--- src/rtl/rst_seq_tick_gen_if.sv ---
// Control/status bundle for the reset sequencer: soft reset and tick period in,
// sequenced resets, ready/busy and the tick enable out.
interface rst_seq_tick_gen_if #(
    parameter int N_RST = 4,
    parameter int DIV_W = 8
);
    logic              sw_rst;
    logic [DIV_W-1:0]  div;
    logic [N_RST-1:0]  rst_n_o;
    logic              rdy;
    logic              busy;
    logic              tick;

    modport master (
        output sw_rst, div,
        input  rst_n_o, rdy, busy, tick
    );

    modport slave (
        input  sw_rst, div,
        output rst_n_o, rdy, busy, tick
    );
endinterface

--- src/rtl/rst_seq_tick_gen.sv ---
// Reset sequencer and tick generator.
// Board reset (async, active low) is synchronised on release, then rst_n_o[0]
// is released HOLD_CYCLES edges after the trigger and each further bit
// STAGGER edges after the previous one. sw_rst restarts the sequence. In RUN a
// programmable divider emits a one-cycle tick every div+1 cycles.
module rst_seq_tick_gen #(
    parameter int N_RST       = 4,
    parameter int HOLD_CYCLES = 2,
    parameter int STAGGER     = 1,
    parameter int DIV_W       = 8
) (
    input  logic               clk,
    input  logic               reset,
    rst_seq_tick_gen_if.slave  bus
);

    localparam logic [1:0] ST_ASSERT  = 2'd0;
    localparam logic [1:0] ST_HOLD    = 2'd1;
    localparam logic [1:0] ST_RELEASE = 2'd2;
    localparam logic [1:0] ST_RUN     = 2'd3;

    // Edge (relative to the trigger) at which the last reset bit is released.
    localparam int unsigned LAST = HOLD_CYCLES + (N_RST - 1) * STAGGER;
    localparam int unsigned CW   = $clog2(LAST + 1) + 1;

    logic             r_sync1;
    logic             r_sync_n;
    logic [1:0]       r_state;
    logic [CW-1:0]    r_cnt;
    logic [DIV_W-1:0] r_dcnt;
    logic [DIV_W-1:0] r_div;
    logic [N_RST-1:0] r_rst_n;
    logic             r_rdy;
    logic             r_busy;
    logic             r_tick;

    logic [CW-1:0]    w_m;
    logic [N_RST-1:0] w_rel;

    // Two-flop release synchroniser; r_sync1 high means r_sync_n rises on this edge.
    always_ff @(posedge clk or negedge reset) begin
        if (!reset) begin
            r_sync1  <= 1'b0;
            r_sync_n <= 1'b0;
        end else begin
            r_sync1  <= 1'b1;
            r_sync_n <= r_sync1;
        end
    end

    // Release pattern for the edge being taken: bit k is free once the number
    // of edges since the trigger reaches HOLD_CYCLES + k*STAGGER.
    always_comb begin
        w_m   = r_cnt + CW'(1);
        w_rel = '0;
        for (int unsigned k = 0; k < N_RST; k++) begin
            w_rel[k] = (w_m >= CW'(HOLD_CYCLES + k * STAGGER));
        end
    end

    // Sequencer FSM, divider and all registered outputs.
    always_ff @(posedge clk or negedge reset) begin
        if (!reset) begin
            r_state <= ST_ASSERT;
            r_cnt   <= '0;
            r_dcnt  <= '0;
            r_div   <= '0;
            r_rst_n <= '0;
            r_rdy   <= 1'b0;
            r_busy  <= 1'b1;
            r_tick  <= 1'b0;
        end else begin
            case (r_state)
                ST_ASSERT: begin
                    if (r_sync1 || (bus.sw_rst && r_sync_n)) begin
                        r_state <= ST_HOLD;
                        r_cnt   <= '0;
                    end
                end
                default: begin
                    if (bus.sw_rst) begin
                        // Restart with this edge as the new trigger; beats any tick.
                        r_state <= ST_HOLD;
                        r_cnt   <= '0;
                        r_dcnt  <= '0;
                        r_rst_n <= '0;
                        r_rdy   <= 1'b0;
                        r_busy  <= 1'b1;
                        r_tick  <= 1'b0;
                    end else if (r_state != ST_RUN) begin
                        r_rst_n <= w_rel;
                        r_cnt   <= w_m;
                        if (w_m >= CW'(LAST)) begin
                            r_state <= ST_RUN;
                            r_rdy   <= 1'b1;
                            r_busy  <= 1'b0;
                            r_dcnt  <= '0;
                            r_div   <= bus.div;
                        end else if (w_m >= CW'(HOLD_CYCLES)) begin
                            r_state <= ST_RELEASE;
                        end
                    end else begin
                        if (r_dcnt == r_div) begin
                            r_tick <= 1'b1;
                            r_dcnt <= '0;
                            r_div  <= bus.div;
                        end else begin
                            r_tick <= 1'b0;
                            r_dcnt <= r_dcnt + DIV_W'(1);
                        end
                    end
                end
            endcase
        end
    end

    assign bus.rst_n_o = r_rst_n;
    assign bus.rdy     = r_rdy;
    assign bus.busy    = r_busy;
    assign bus.tick    = r_tick;

endmodule

--- src/flat_wrapper.sv ---
// flat-port wrapper written by rule: the top's interface ports become plain ports
module rst_seq_tick_gen_flat 
#(
    parameter int N_RST       = 4,
    parameter int HOLD_CYCLES = 2,
    parameter int STAGGER     = 1,
    parameter int DIV_W       = 8
)
  (clk, reset, bus_sw_rst, bus_div, bus_rst_n_o, bus_rdy, bus_busy, bus_tick);
  rst_seq_tick_gen_if #(.N_RST(N_RST), .DIV_W(DIV_W)) bus_i ();
  input  logic clk;
  input  logic reset;
  input wire logic [$bits(bus_i.sw_rst)-1:0] bus_sw_rst;
  input wire logic [$bits(bus_i.div)-1:0] bus_div;
  output wire logic [$bits(bus_i.rst_n_o)-1:0] bus_rst_n_o;
  output wire logic [$bits(bus_i.rdy)-1:0] bus_rdy;
  output wire logic [$bits(bus_i.busy)-1:0] bus_busy;
  output wire logic [$bits(bus_i.tick)-1:0] bus_tick;
  assign bus_i.sw_rst = bus_sw_rst;
  assign bus_i.div = bus_div;
  assign bus_rst_n_o = bus_i.rst_n_o;
  assign bus_rdy = bus_i.rdy;
  assign bus_busy = bus_i.busy;
  assign bus_tick = bus_i.tick;
  rst_seq_tick_gen #(.N_RST(N_RST), .HOLD_CYCLES(HOLD_CYCLES), .STAGGER(STAGGER), .DIV_W(DIV_W)) u_core (.clk(clk), .reset(reset), .bus(bus_i));
endmodule
--- config.mk ---
export PLATFORM = asap7
export DESIGN_NAME = rst_seq_tick_gen_flat
export DESIGN_NICKNAME = d
export VERILOG_FILES = /design/src/rtl/rst_seq_tick_gen_if.sv /design/src/rtl/rst_seq_tick_gen.sv /design/src/flat_wrapper.sv
export SDC_FILE = /design/constraint.sdc
export NUM_CORES = 1
export LEC_CHECK = 0
export BUFFER_PORTS_ARGS = -buffer_cell BUFx2_ASAP7_75t_R
export CORE_MARGIN = 1
export CORE_UTILIZATION = 32
export CORNER = TC
export CTS_BUF_LIST = BUFx16f_ASAP7_75t_R
export CTS_CLUSTER_SIZE = 24
export DETAILED_ROUTE_END_ITERATION = 10
export GPL_TIMING_DRIVEN = 0
export SETUP_SLACK_MARGIN = 5.0
export SLEW_MARGIN = 10
export SYNTH_ARGS = -nofsm -noshare
export SYNTH_HDL_FRONTEND = slang
export SYNTH_SLANG_ARGS = --single-unit
--- constraint.sdc ---
# times in ps, capacitances in fF
create_clock -name clk -period 370 [get_ports clk]
set_clock_uncertainty 5 [all_clocks]
set_input_delay 37 -clock clk [delete_from_list [all_inputs] [get_ports clk]]
set_output_delay 37 -clock clk [all_outputs]
set_load 0.5 [all_outputs]
# Word-level counts from Yosys, hierarchy flattened
# Index checks and enable logic that the tools add are counted.
dict set report classes {
  n_eq_ne 6
  mux 28
  bitwise 2
  add_sub_neg 2
  magnitude_cmp 4
  n_reduce_logical 15
}
# op count
set op_table {}
lappend op_table {{$mux W8} 7}
lappend op_table {{$mux W4} 6}
lappend op_table {{$mux W2} 6}
lappend op_table {{$mux W1} 9}
lappend op_table {{$add A8 B1 Y8 const B} 1}
lappend op_table {{$eq A8 B8 Y1} 1}
lappend op_table {{$ge A4 B2 Y1 const B} 2}
lappend op_table {{$ge A4 B3 Y1 const B} 2}
lappend op_table {{$reduce_and A2 Y1} 4}
lappend op_table {{$reduce_and A3 Y1} 2}
lappend op_table {{$reduce_bool A2 Y1} 3}
lappend op_table {{$add A4 B1 Y4 const B} 1}
lappend op_table {{$ne A2 B1 Y1 const B} 2}
lappend op_table {{$ne A2 B2 Y1 const B} 2}
lappend op_table {{$reduce_and A4 Y1} 1}
lappend op_table {{$reduce_bool A4 Y1} 1}
lappend op_table {{$ne A3 B2 Y1 const B} 1}
lappend op_table {{$reduce_bool A3 Y1} 1}
lappend op_table {{$logic_not A2 Y1} 1}
lappend op_table {{$not A1 Y1} 2}
lappend op_table {{$logic_and A1 B1 Y1} 1}
lappend op_table {{$logic_or A1 B1 Y1} 1}
dict set report word_totals {
  in_bits 11
  word_cells 67
  ff_bits 31
}

# Depth between registers and ports, before layout
# Gate-level depths: netlist (run 1).
dict set report logic_depth {
  ltp_word 7
  depth_mapped 7
}

# Worst setup path before layout (run 1)
# OpenSTA, ideal clock, no wires.
dict set report synth_path {
  path_type {flip-flop to flip-flop}
  startpoint {reg u_core.r_cnt[3]}
  endpoint {reg u_core.r_div[1]}
  stages_incl_launch_ff 7
  slack_ps 96.5
  setup_ps 18.7
  arrival_ps 249.8
  path_cell_list {DFFASRHQNx1 OR4x2 AND5x2 AO31x2 BUFx6f NOR2x1 AO21x2}
}
dict set report synth_between {
  elab_chain_cells 4
}
# element line
set synth_lines {}
lappend synth_lines {{start: declaration} rst_seq_tick_gen.sv:29} ;# logic [CW-1:0] r_cnt;
lappend synth_lines {{start signal: assignment} rst_seq_tick_gen.sv:92} ;# r_cnt <= w_m;
lappend synth_lines {{$add A4 B1 Y4} rst_seq_tick_gen.sv:54} ;# w_m = r_cnt + CW'(1);
lappend synth_lines {{$ge A4 B3 Y1} rst_seq_tick_gen.sv:93} ;# if (w_m >= CW'(LAST)) begin
lappend synth_lines {{$ne A2 B1 Y1 (no line)} --}
lappend synth_lines {{$reduce_and A4 Y1 (no line)} --}
lappend synth_lines {{end signal: assignment} rst_seq_tick_gen.sv:98} ;# r_div <= bus.div;
lappend synth_lines {{end signal: assignment} rst_seq_tick_gen.sv:106} ;# r_div <= bus.div;
lappend synth_lines {{end: declaration} rst_seq_tick_gen.sv:31} ;# logic [DIV_W-1:0] r_div;
# Every way passes these cells.
# A chain may end at the register's enable or synchronous reset.

# Worst setup path after layout (run 1)
# Same ends and word-level chain as after synthesis.

==> results of run 1 <==
final timing paths:
| check | from | end | slack (ps) | depth (start not counted) |
|---|---|---|---|---|
| min in group asynchronous | reset | u_core.r_cnt[0]$_DFFE_PN0P_ | 16 | 1 |
| max reg2reg | u_core.r_cnt[3]$_DFFE_PN0P_ | u_core.r_div[1]$_DFFE_PN0P_ | 78 | 6 |
| max in group asynchronous | reset | u_core.bus.busy$_DFFE_PN1P_ | 279 | 1 |
| min reg2reg | u_core.bus.rst_n_o[1]$_DFFE_PN0P_ | u_core.bus.rst_n_o[1]$_DFFE_PN0P_ | 51 | 1 |
| max | u_core.r_cnt[3]$_DFFE_PN0P_ | u_core.r_div[1]$_DFFE_PN0P_ | 78 | 6 |
| min | bus_div[0] | u_core.r_div[0]$_DFFE_PN0P_ | 14 | 2 |
stage by stage:
stage                     std cells  cell area (µm²)  total power, mW  hold WS (ps)   util
after floorplan                 194             26.3            0.343          5.33      -
final                           283             31.2            0.511          14.3  0.410
after CTS                       283             31.2            0.515          13.3  0.410
after global routing            283             31.2            0.530          14.0  0.410
after global placement          275             29.4            0.372          51.9  0.387
after detailed placement        275             29.4            0.374          52.3  0.387
cells by family (layout without fill, tap and decap cells):
group,Yosys count,count (layout),share of synthesized area
xor+xnor,9,9,0.0584
buf+inv,24,49,0.0619
compound gates,46,46,0.203
flops,31,31,0.471
simple gates,51,51,0.199
fa+ha+maj,1,1,0.00584
other cells,1,32,0.00175
sequential cells by signal, indices dropped and copies added, names as in the netlist:
| name | count |
|---|---|
| u_core.bus.busy | 1 |
| u_core.bus.rdy | 1 |
| u_core.bus.rst_n_o | 4 |
| u_core.bus.tick | 1 |
| u_core.r_cnt | 4 |
| u_core.r_dcnt | 8 |
| u_core.r_div | 8 |
| u_core.r_state | 2 |
| u_core.r_sync1 | 1 |
| u_core.r_sync_n | 1 |
power by group:
group / total (mW) / switching (mW) / internal, mW
combinational: 0.222 / 0.108 / 0.113
clock: 0.140 / 0.0447 / 0.0949
sequential: 0.150 / 0.0223 / 0.127
Yosys cell counts (all sizes together):
| master | instances | area share |
|---|---|---|
| DFFASRHQN | 31 | 0.47 |
| AO21 | 19 | 0.068 |
| INV | 16 | 0.028 |
| NOR2 | 13 | 0.046 |
| NAND2 | 12 | 0.044 |
| BUF | 8 | 0.034 |
| OAI21 | 8 | 0.037 |
| XNOR2 | 8 | 0.051 |
| AND3 | 7 | 0.025 |
| OA21 | 6 | 0.025 |
| AO32 | 5 | 0.023 |
| OR3 | 5 | 0.018 |
| AND2 | 4 | 0.014 |
| OAI22 | 3 | 0.018 |
| OR4 | 3 | 0.013 |
| AND4 | 2 | 0.0082 |
| NAND3 | 2 | 0.013 |
| OR2 | 2 | 0.0070 |
| AND5 | 1 | 0.012 |
| AO31 | 1 | 0.0093 |
| AOI21 | 1 | 0.0047 |
| MAJ | 1 | 0.0058 |
| OA211 | 1 | 0.0047 |
| OA222 | 1 | 0.0070 |
| OA33 | 1 | 0.0058 |
| TIEHI | 1 | 0.0018 |
| XOR2 | 1 | 0.0070 |
critical path: stages (launching register included):
cell and delay [ps]:
DFFASRHQNx1 79, OR4x2 62, AND5x2 33, AO31x2 34
BUFx6f 29, NOR2x1 11, AO21x2 17
cell type report:
| class | count | area (µm²) |
|---|---|---|
| clock buffer | 5 | 1.60 |
| buffer | 8 | 0.846 |
| sequential | 31 | 11.8 |
| clock inverter | 3 | 0.160 |
| tap | 64 | 1.87 |
| multi-input combinational | 107 | 11.6 |
| inverter | 16 | 0.700 |
| tie | 32 | 1.40 |
| fill | 384 | 44.8 |
| timing repair buffer | 17 | 1.24 |
routing by layer:
metal	global-route usage	routed length (µm)	up-vias
M1	-	-	635
M2	0.112	188	896
M3	0.0777	185	54
M4	0.0147	23	10
M5	0.0188	14	0
M6	0	0	0
M7	0	0	-
==> flow_summary.json, run 1 <==
{
  "grt_overflow": 0,
  "finalCritPeriodShare": 0.789,
  "postCtsSetupBuffers": 0,
  "tritoncts": "done",
  "slew_headroom": 0.572,
  "postRouteWirelength_um": 411,
  "critPathLaunchType": "flip-flop",
  "start_util": 0.328,
  "drt_pass1_iterations": 2,
  "drt-initial-drc-count": 14,
  "num_antenna_cells": 0,
  "clkTransAtPathRegs_ps": 10,
  "yosysWarnings": 1,
  "hpwl_um": 304,
  "setup_violations": 0,
  "finalWorstSetupSlack_ps": 78.2,
  "wl_per_cell_um": 1.45,
  "ant_nets": 0,
  "status": "finished, final reports clean",
  "arrival_ps": 308,
  "max-cap-violations": 0,
  "fin_setup_tns_ps": 0,
  "synth_cells": 163,
  "hold_viol": 0,
  "fp-row-count": 32,
  "cp_max_fo": 10,
  "finalCriticalPeriod_ps": 292,
  "ys_ff_latch": 31,
  "hold_class": "in2reg",
  "end_kind": "flip-flop",
  "worstSetupPathType": "reg2reg",
  "cts_root_buffer": "BUFx16f",
  "holdBufCountCts": 0,
  "cts_buffer_depth": 2,
  "rsz0062_at_grt": "false",
  "layout_commonest_cell": "TIEHIx1",
  "p_leak_nw": 21.2,
  "cts_resized": 0,
  "via_per_inst": 5.64,
  "final_cell_mix": "TIEHIx1 (32), DFFASRHQNx1 (31), BUFx2 (19), INVx1 (17), AO21x1 (16)",
  "drc": 0,
  "cts_num_sinks": 31,
  "drive_above_1_share": 0.292,
  "die_h_um": 10.8,
  "die_w_um": 10.8,
  "synth-seq-area-share": 0.471,
  "place_congestion": 0.529,
  "syn2layout_area_growth_pct": 24.9,
  "grt_pass1_wl_um": 690,
  "grt_pass1_vias": 1457,
  "syn_avg_cell_area_um2": 0.153,
  "crit_required_ps": 386,
  "ir_drop_mv": 3.56,
  "worst_pin_slew_ps": 137,
  "finalNetCount": 229,
  "dieArea_um2": 117,
  "clk_latency_ps": 39,
  "dp_slack_ps": 77.6,
  "core_um2": 76.0,
  "ctsHtreeMaxLevel": 2,
  "cts_made_buffers": 5,
  "num_io_pins": 18,
  "drv_slew": 0,
  "yosysUniqueCellTypes": 33,
  "dr_total_vias": 1595,
  "syn_area_um2": 25.0,
  "fmax_mhz": 3430,
  "port_buffers": 17,
  "grt_usage": 0.0451,
  "grt_start_max_net_pins": 32,
  "power_density_nw_per_um2": 16400
}
No activity file was read; power rests on OpenSTA's default activity.
==> run 2, diff against run 1 <==
==> constraint.sdc (replaced) <==
# times in ps, capacitances in fF
create_clock -name clk -period 250 [get_ports clk]
set_clock_uncertainty 5 [all_clocks]
set_input_delay 25 -clock clk [delete_from_list [all_inputs] [get_ports clk]]
set_output_delay 25 -clock clk [all_outputs]
set_load 0.5 [all_outputs]
==> run 2 against run 1 <==
Compared with the run above:
- maximum frequency increased by 7.7%
- critical endpoint is now u_core.r_div[4]$_DFFE_PN0P_
- the flow now finishes with violations (negative setup slack)
- die area did not move
- clock-buffer cell count did not move
- global-route usage rose by 0.58 points
- hold slack got worse by 13 ps
- utilization is 5.7 points higher
- first-iteration DRC count is 71% higher
- combinational power is 110% higher
- non-clock buffer count up 37
- cell count rose by 13%
- sequential power grew 49%
- clock power increased by 47%
==> flow_summary.json, run 2 (synthesis results as in run 1) <==
{
  "hold_class": "in2reg",
  "port_buffers": 17,
  "num_io_pins": 18,
  "p_leak_nw": 28.7,
  "core_um2": 76.0,
  "start_util": 0.328,
  "clkTransAtPathRegs_ps": 10,
  "status": "finished with violations",
  "violations": "negative setup slack",
  "finalWorstSetupSlack_ps": -20.9,
  "rr_endpoint": "u_core.r_div[4]$_DFFE_PN0P_",
  "grt_pass1_vias": 1678,
  "path_depth": 6,
  "place_congestion": 0.522,
  "cts_buffer_depth": 2,
  "drt_pass1_iterations": 4,
  "multiInputGateArea_um2": 12.3,
  "drive_above_1_share": 0.438,
  "wl_per_cell_um": 1.44,
  "ir_drop_mv": 5.56,
  "fmax_mhz": 3690,
  "crit_family": "simple AND/OR/NAND/NOR gates",
  "cts_made_buffers": 5,
  "finalCritPeriodShare": 1.08,
  "setup_violations": 17,
  "r2r_cells": 6,
  "hold_depth": 2,
  "ant_nets": 0,
  "worstSetupPathType": "reg2reg",
  "tritoncts": "done",
  "grt_pass1_wl_um": 788,
  "seq_area_um2": 11.8,
  "hp-start": "bus_div[3]",
  "layout_commonest_cell": "BUFx3",
  "final_cell_mix": "BUFx3 (33), TIEHIx1 (32), DFFASRHQNx1 (31), BUFx2 (19), INVx1 (17)",
  "syn2layout_area_growth_pct": 42.3,
  "end_kind": "flip-flop",
  "rsz0062_at_grt": "true",
  "fp-row-count": 32,
  "finalCriticalPeriod_ps": 271,
  "max_stage_delay_ps": 71,
  "cts_num_sinks": 31,
  "hpwl_um": 307,
  "grt_usage": 0.0509,
  "endpoint": "u_core.r_div[4]$_DFFE_PN0P_",
  "drc": 0,
  "num_antenna_cells": 0,
  "grt_start_max_net_pins": 32,
  "crit_required_ps": 277,
  "dieArea_um2": 117,
  "cts_root_buffer": "BUFx16f",
  "ctsHtreeMaxLevel": 2,
  "clk_latency_ps": 40,
  "critical_path.cell_chain": "NAND2x1, AND5x2, AO31x2, BUFx6f, NOR2x1, AO21x1",
  "cp-startpoint": "u_core.r_cnt[3]$_DFFE_PN0P_",
  "worst_pin_slew_ps": 136,
  "cp_slowest_cell": "DFFASRHQNx1",
  "max-cap-violations": 0,
  "whs_ps": 0.962,
  "cp_max_fo": 6,
  "grt_overflow": 0,
  "dr_total_vias": 1812,
  "die_w_um": 10.8,
  "reg_top3": "u_core.r_dcnt (8), u_core.r_div (8)",
  "regToRegSetupSlack_ps": -21,
  "via_per_inst": 5.66,
  "crit_buf_inv": 1,
  "drt-initial-drc-count": 24,
  "wl_m3_um": 224,
  "hold_viol": 0,
  "wl_m4_um": 34,
  "drv_slew": 0,
  "fillers": 402,
  "die_h_um": 10.8,
  "postRouteWirelength_um": 460,
  "p_total_mw": 0.886,
  "arrival_ps": 298,
  "finalNetCount": 266,
  "critPathLaunchType": "flip-flop",
  "power_density_nw_per_um2": 24900,
  "slew_headroom": 0.574,
  "wl_m2_um": 190,
  "worstReg2RegStart": "u_core.r_cnt[3]$_DFFE_PN0P_"
}
==> run 2: cell types whose count changed in the layout (fill, tap and decap cells not counted), sizes merged <==
| cell | before | now |
|---|---|---|
| BUF | 30 | 67 |
==> run 2: timing repair <==
action,in CTS,in global routing
hold buffers,0,1
setup buffers,28,9
hold endpoints to repair,0,1
pin swaps,15,8
setup endpoints to repair,21,21
resized for setup,14,5
==> run 2: how the worst min path moves through the flow <==
| stage | to | slack (ps) |
|---|---|---|
| after detailed placement | u_core.r_div[3]$_DFFE_PN0P_ | 44 |
| final | u_core.r_div[3]$_DFFE_PN0P_ | 1 |
| after global routing | u_core.r_div[3]$_DFFE_PN0P_ | 0.3 |
| after global placement | u_core.r_div[3]$_DFFE_PN0P_ | 44 |
| after CTS | u_core.r_div[3]$_DFFE_PN0P_ | 0.2 |
| after floorplan | u_core.bus.busy$_DFFE_PN1P_ | -7 |
==> run 2: worst reg2reg max path, stage delays in order (launching register included) <==
cell,delay [ps]
DFFASRHQNx1,71
NAND2x1,43
AND5x2,50
AO31x2,33
BUFx6f,26
NOR2x1,13
AO21x1,24
==> run 2: metal layers <==
metal / GRT usage / vias up / share of wire
M7: 0 / - / 0
M3: 0.0947 / 75 / 0.49
M5: 0.0184 / 0 / 0.024
M6: 0 / 0 / 0
M1: - / 707 / -
M4: 0.0214 / 12 / 0.074
M2: 0.116 / 1018 / 0.41
==> run 2: final cells by class <==
class / instances / area share
flip-flops and latches: 31 / 0.331
inverters: 16 / 0.0197
clock buffers: 5 / 0.0451
multi-input cells: 107 / 0.347
well taps: 64 / 0.0525
plain buffers: 7 / 0.0234
tie cells: 32 / 0.0394
clock inverters: 3 / 0.00451
repair buffers: 55 / 0.138
==> run 2: stage by stage <==
step                instance area, µm²   util  std cells  worst slack (ps)  setup TNS, ps
finish                            35.5  0.467        320             -20.9           -230
detailed placement                29.5  0.387        275             -44.6           -554
global placement                  29.5  0.387        275             -40.5           -539
CTS                               34.6  0.455        311             -19.6           -234
global route                      35.5  0.467        320             -26.0           -357
floorplan                         26.3      -        194             -22.3           -239
==> run 2: report_power, final <==
part / leakage (nW) / switching, mW / total (mW) / internal [mW]
combinational: 21.0 / 0.196 / 0.456 / 0.261
clock: 2.69 / 0.0656 / 0.206 / 0.140
sequential: 5.01 / 0.0351 / 0.223 / 0.188
total: 28.7 / 0.296 / 0.886 / 0.589
==> run 3, diff against run 2 <==
--- a/config.mk
+++ b/config.mk
@@ -5,7 +5,7 @@
 export SDC_FILE = /design/constraint.sdc
 export NUM_CORES = 1
 export LEC_CHECK = 0
-export BUFFER_PORTS_ARGS = -buffer_cell BUFx2_ASAP7_75t_R
+export BUFFER_PORTS_ARGS = -buffer_cell BUFx3_ASAP7_75t_R
 export CORE_MARGIN = 1
 export CORE_UTILIZATION = 32
 export CORNER = TC
==> run 3 against run 2 <==
Compared with the run above:
- the flow still finishes with violations (negative setup slack)
- cell area is essentially flat
- clock power hardly changed
- sequential cell count unchanged
- register-to-register slack improved by 2 ps
- sequential share of layout area is essentially flat
- via count is 2.0% lower
- wire length shrank 3.0%
- first-iteration DRC count is 21% higher
- setup slack better by 2.0 ps
- clock-buffer cell count is the same
- hold slack improved by 0.99 ps
- die area is the same
- critical path type unchanged
==> flow_summary.json, run 3 (synthesis results as in run 1) <==
{
  "dieArea_um2": 117,
  "ant_nets": 0,
  "fp-row-count": 32,
  "drive_above_1_share": 0.440,
  "drv_slew": 0,
  "switchingPower_mw": 0.289,
  "tritoncts": "done",
  "cts_made_buffers": 5,
  "ir_drop_mv": 5.65,
  "ctsHtreeMaxLevel": 2,
  "slew_headroom": 0.694,
  "cts_buffer_depth": 2,
  "power_density_nw_per_um2": 24200,
  "worstReg2RegStart": "u_core.r_cnt[2]$_DFFE_PN0P_",
  "clkTransAtPathRegs_ps": 10,
  "grt_overflow": 0,
  "core_um2": 76.0,
  "grt_pass1_vias": 1615,
  "crit_required_ps": 278,
  "final_cell_mix": "BUFx3 (42), TIEHIx1 (32), DFFASRHQNx1 (31), INVx1 (16), AO21x1 (14)",
  "hp-start": "bus_div[4]",
  "switching_share": 0.336,
  "worst_pin_slew_ps": 98.0,
  "place_congestion": 0.529,
  "setup_violations": 13,
  "drc": 0,
  "worstSetupPathType": "reg2reg",
  "syn2layout_area_growth_pct": 42.1,
  "grt_usage": 0.0481,
  "fillers": 400,
  "drt_pass1_iterations": 4,
  "grt_pass1_wl_um": 744,
  "cts_num_sinks": 31,
  "violations": "negative setup slack",
  "cp_max_fo": 10,
  "clk_latency_ps": 39,
  "hold_viol": 0,
  "dp_slack_ps": -45.0,
  "drt-initial-drc-count": 29,
  "reg_top3": "u_core.r_dcnt (8), u_core.r_div (8)",
  "rsz0062_at_grt": "true",
  "postRouteWirelength_um": 446,
  "p_leak_nw": 28.9,
  "arrival_ps": 297,
  "seq_area_um2": 11.8,
  "finalCriticalPeriod_ps": 269,
  "layout_commonest_cell": "BUFx3",
  "wl_m4_um": 29,
  "hold_class": "in2reg",
  "clockPowerShare": 0.236,
  "wl_m2_um": 189,
  "final_cells": 316,
  "cts_root_buffer": "BUFx16f",
  "die_h_um": 10.8,
  "finalNetCount": 263,
  "hpwl_um": 304,
  "status": "finished with violations",
  "seqPwrFrac": 0.262,
  "finalWorstSetupSlack_ps": -18.9,
  "grt_start_max_net_pins": 32,
  "fin_setup_tns_ps": -167,
  "dp_cells": 275,
  "p_int_mw": 0.570,
  "wl_per_cell_um": 1.41,
  "port_buffers": 17,
  "num_io_pins": 18,
  "via_per_inst": 5.62,
  "comb_power_share": 0.503,
  "start_util": 0.328,
  "p_total_mw": 0.859,
  "multiInputGateArea_um2": 12.5,
  "die_w_um": 10.8,
  "max-cap-violations": 0,
  "cp-startpoint": "u_core.r_cnt[2]$_DFFE_PN0P_",
  "critPathLaunchType": "flip-flop",
  "top_layer": "M5",
  "num_antenna_cells": 0,
  "finalCritPeriodShare": 1.08,
  "fmax_mhz": 3720,
  "wl_m3_um": 215,
  "end_kind": "flip-flop",
  "dr_total_vias": 1775,
  "regToRegSetupSlack_ps": -19
}
## run 3: routing by layer
metal	GRT usage	up-vias
M3	0.0880	58
M5	0.0170	0
M4	0.0187	17
M1	-	701
M7	0	-
M6	0	0
M2	0.113	999
## run 3: critical path, stage by stage, from the launching register on
cell         delay (ps)
DFFASRHQNx1          70
NAND2x1              42
AND5x2               49
AO31x2               31
BUFx6f               23
NOR2x1               11
AO21x2               27
## run 3: cell type report
| class | count | area share |
|---|---|---|
| flip-flops and latches | 31 | 0.331 |
| multi-input cells | 107 | 0.351 |
| tie cells | 32 | 0.0394 |
| inverters | 16 | 0.0197 |
| well taps | 64 | 0.0526 |
| clock inverters | 2 | 0.00329 |
| clock buffers | 5 | 0.0452 |
| repair buffers | 53 | 0.137 |
| plain buffers | 6 | 0.0209 |
## run 3: per-stage QoR
step                hold WS [ps]  instance area, µm²   util
finish                      1.95                35.5  0.467
global route               0.832                35.5  0.467
CTS                        0.543                34.2  0.450
detailed placement          36.3                29.7  0.391
global placement            35.9                29.7  0.391
floorplan                  -6.67                26.3      -
## run 3: final timing paths
check / endpoint / cells past startpoint
hold reg to reg: u_core.bus.rst_n_o[1]$_DFFE_PN0P_ / 1
hold / removal: u_core.r_div[4]$_DFFE_PN0P_ / 2
max in group asynchronous: u_core.bus.busy$_DFFE_PN1P_ / 2
setup reg to reg: u_core.r_div[1]$_DFFE_PN0P_ / 6
setup / recovery: u_core.r_div[1]$_DFFE_PN0P_ / 6
min in group asynchronous: u_core.r_cnt[1]$_DFFE_PN0P_ / 2
## run 3: power by group through the flow
stage	clock network, mW	logic (mW)	registers, mW
floorplan	0	0.288	0.220
global placement	0	0.333	0.224
detailed placement	0	0.335	0.224
CTS	0.205	0.404	0.224
global route	0.211	0.449	0.228
finish	0.203	0.432	0.225
## run 3: repair_timing
action	CTS	global route
endpoints found under the hold margin	35	0
setup buffers	17	13
setup endpoints to repair	19	23
gates resized for setup	12	9
pin swaps	15	16
hold buffers	6	0
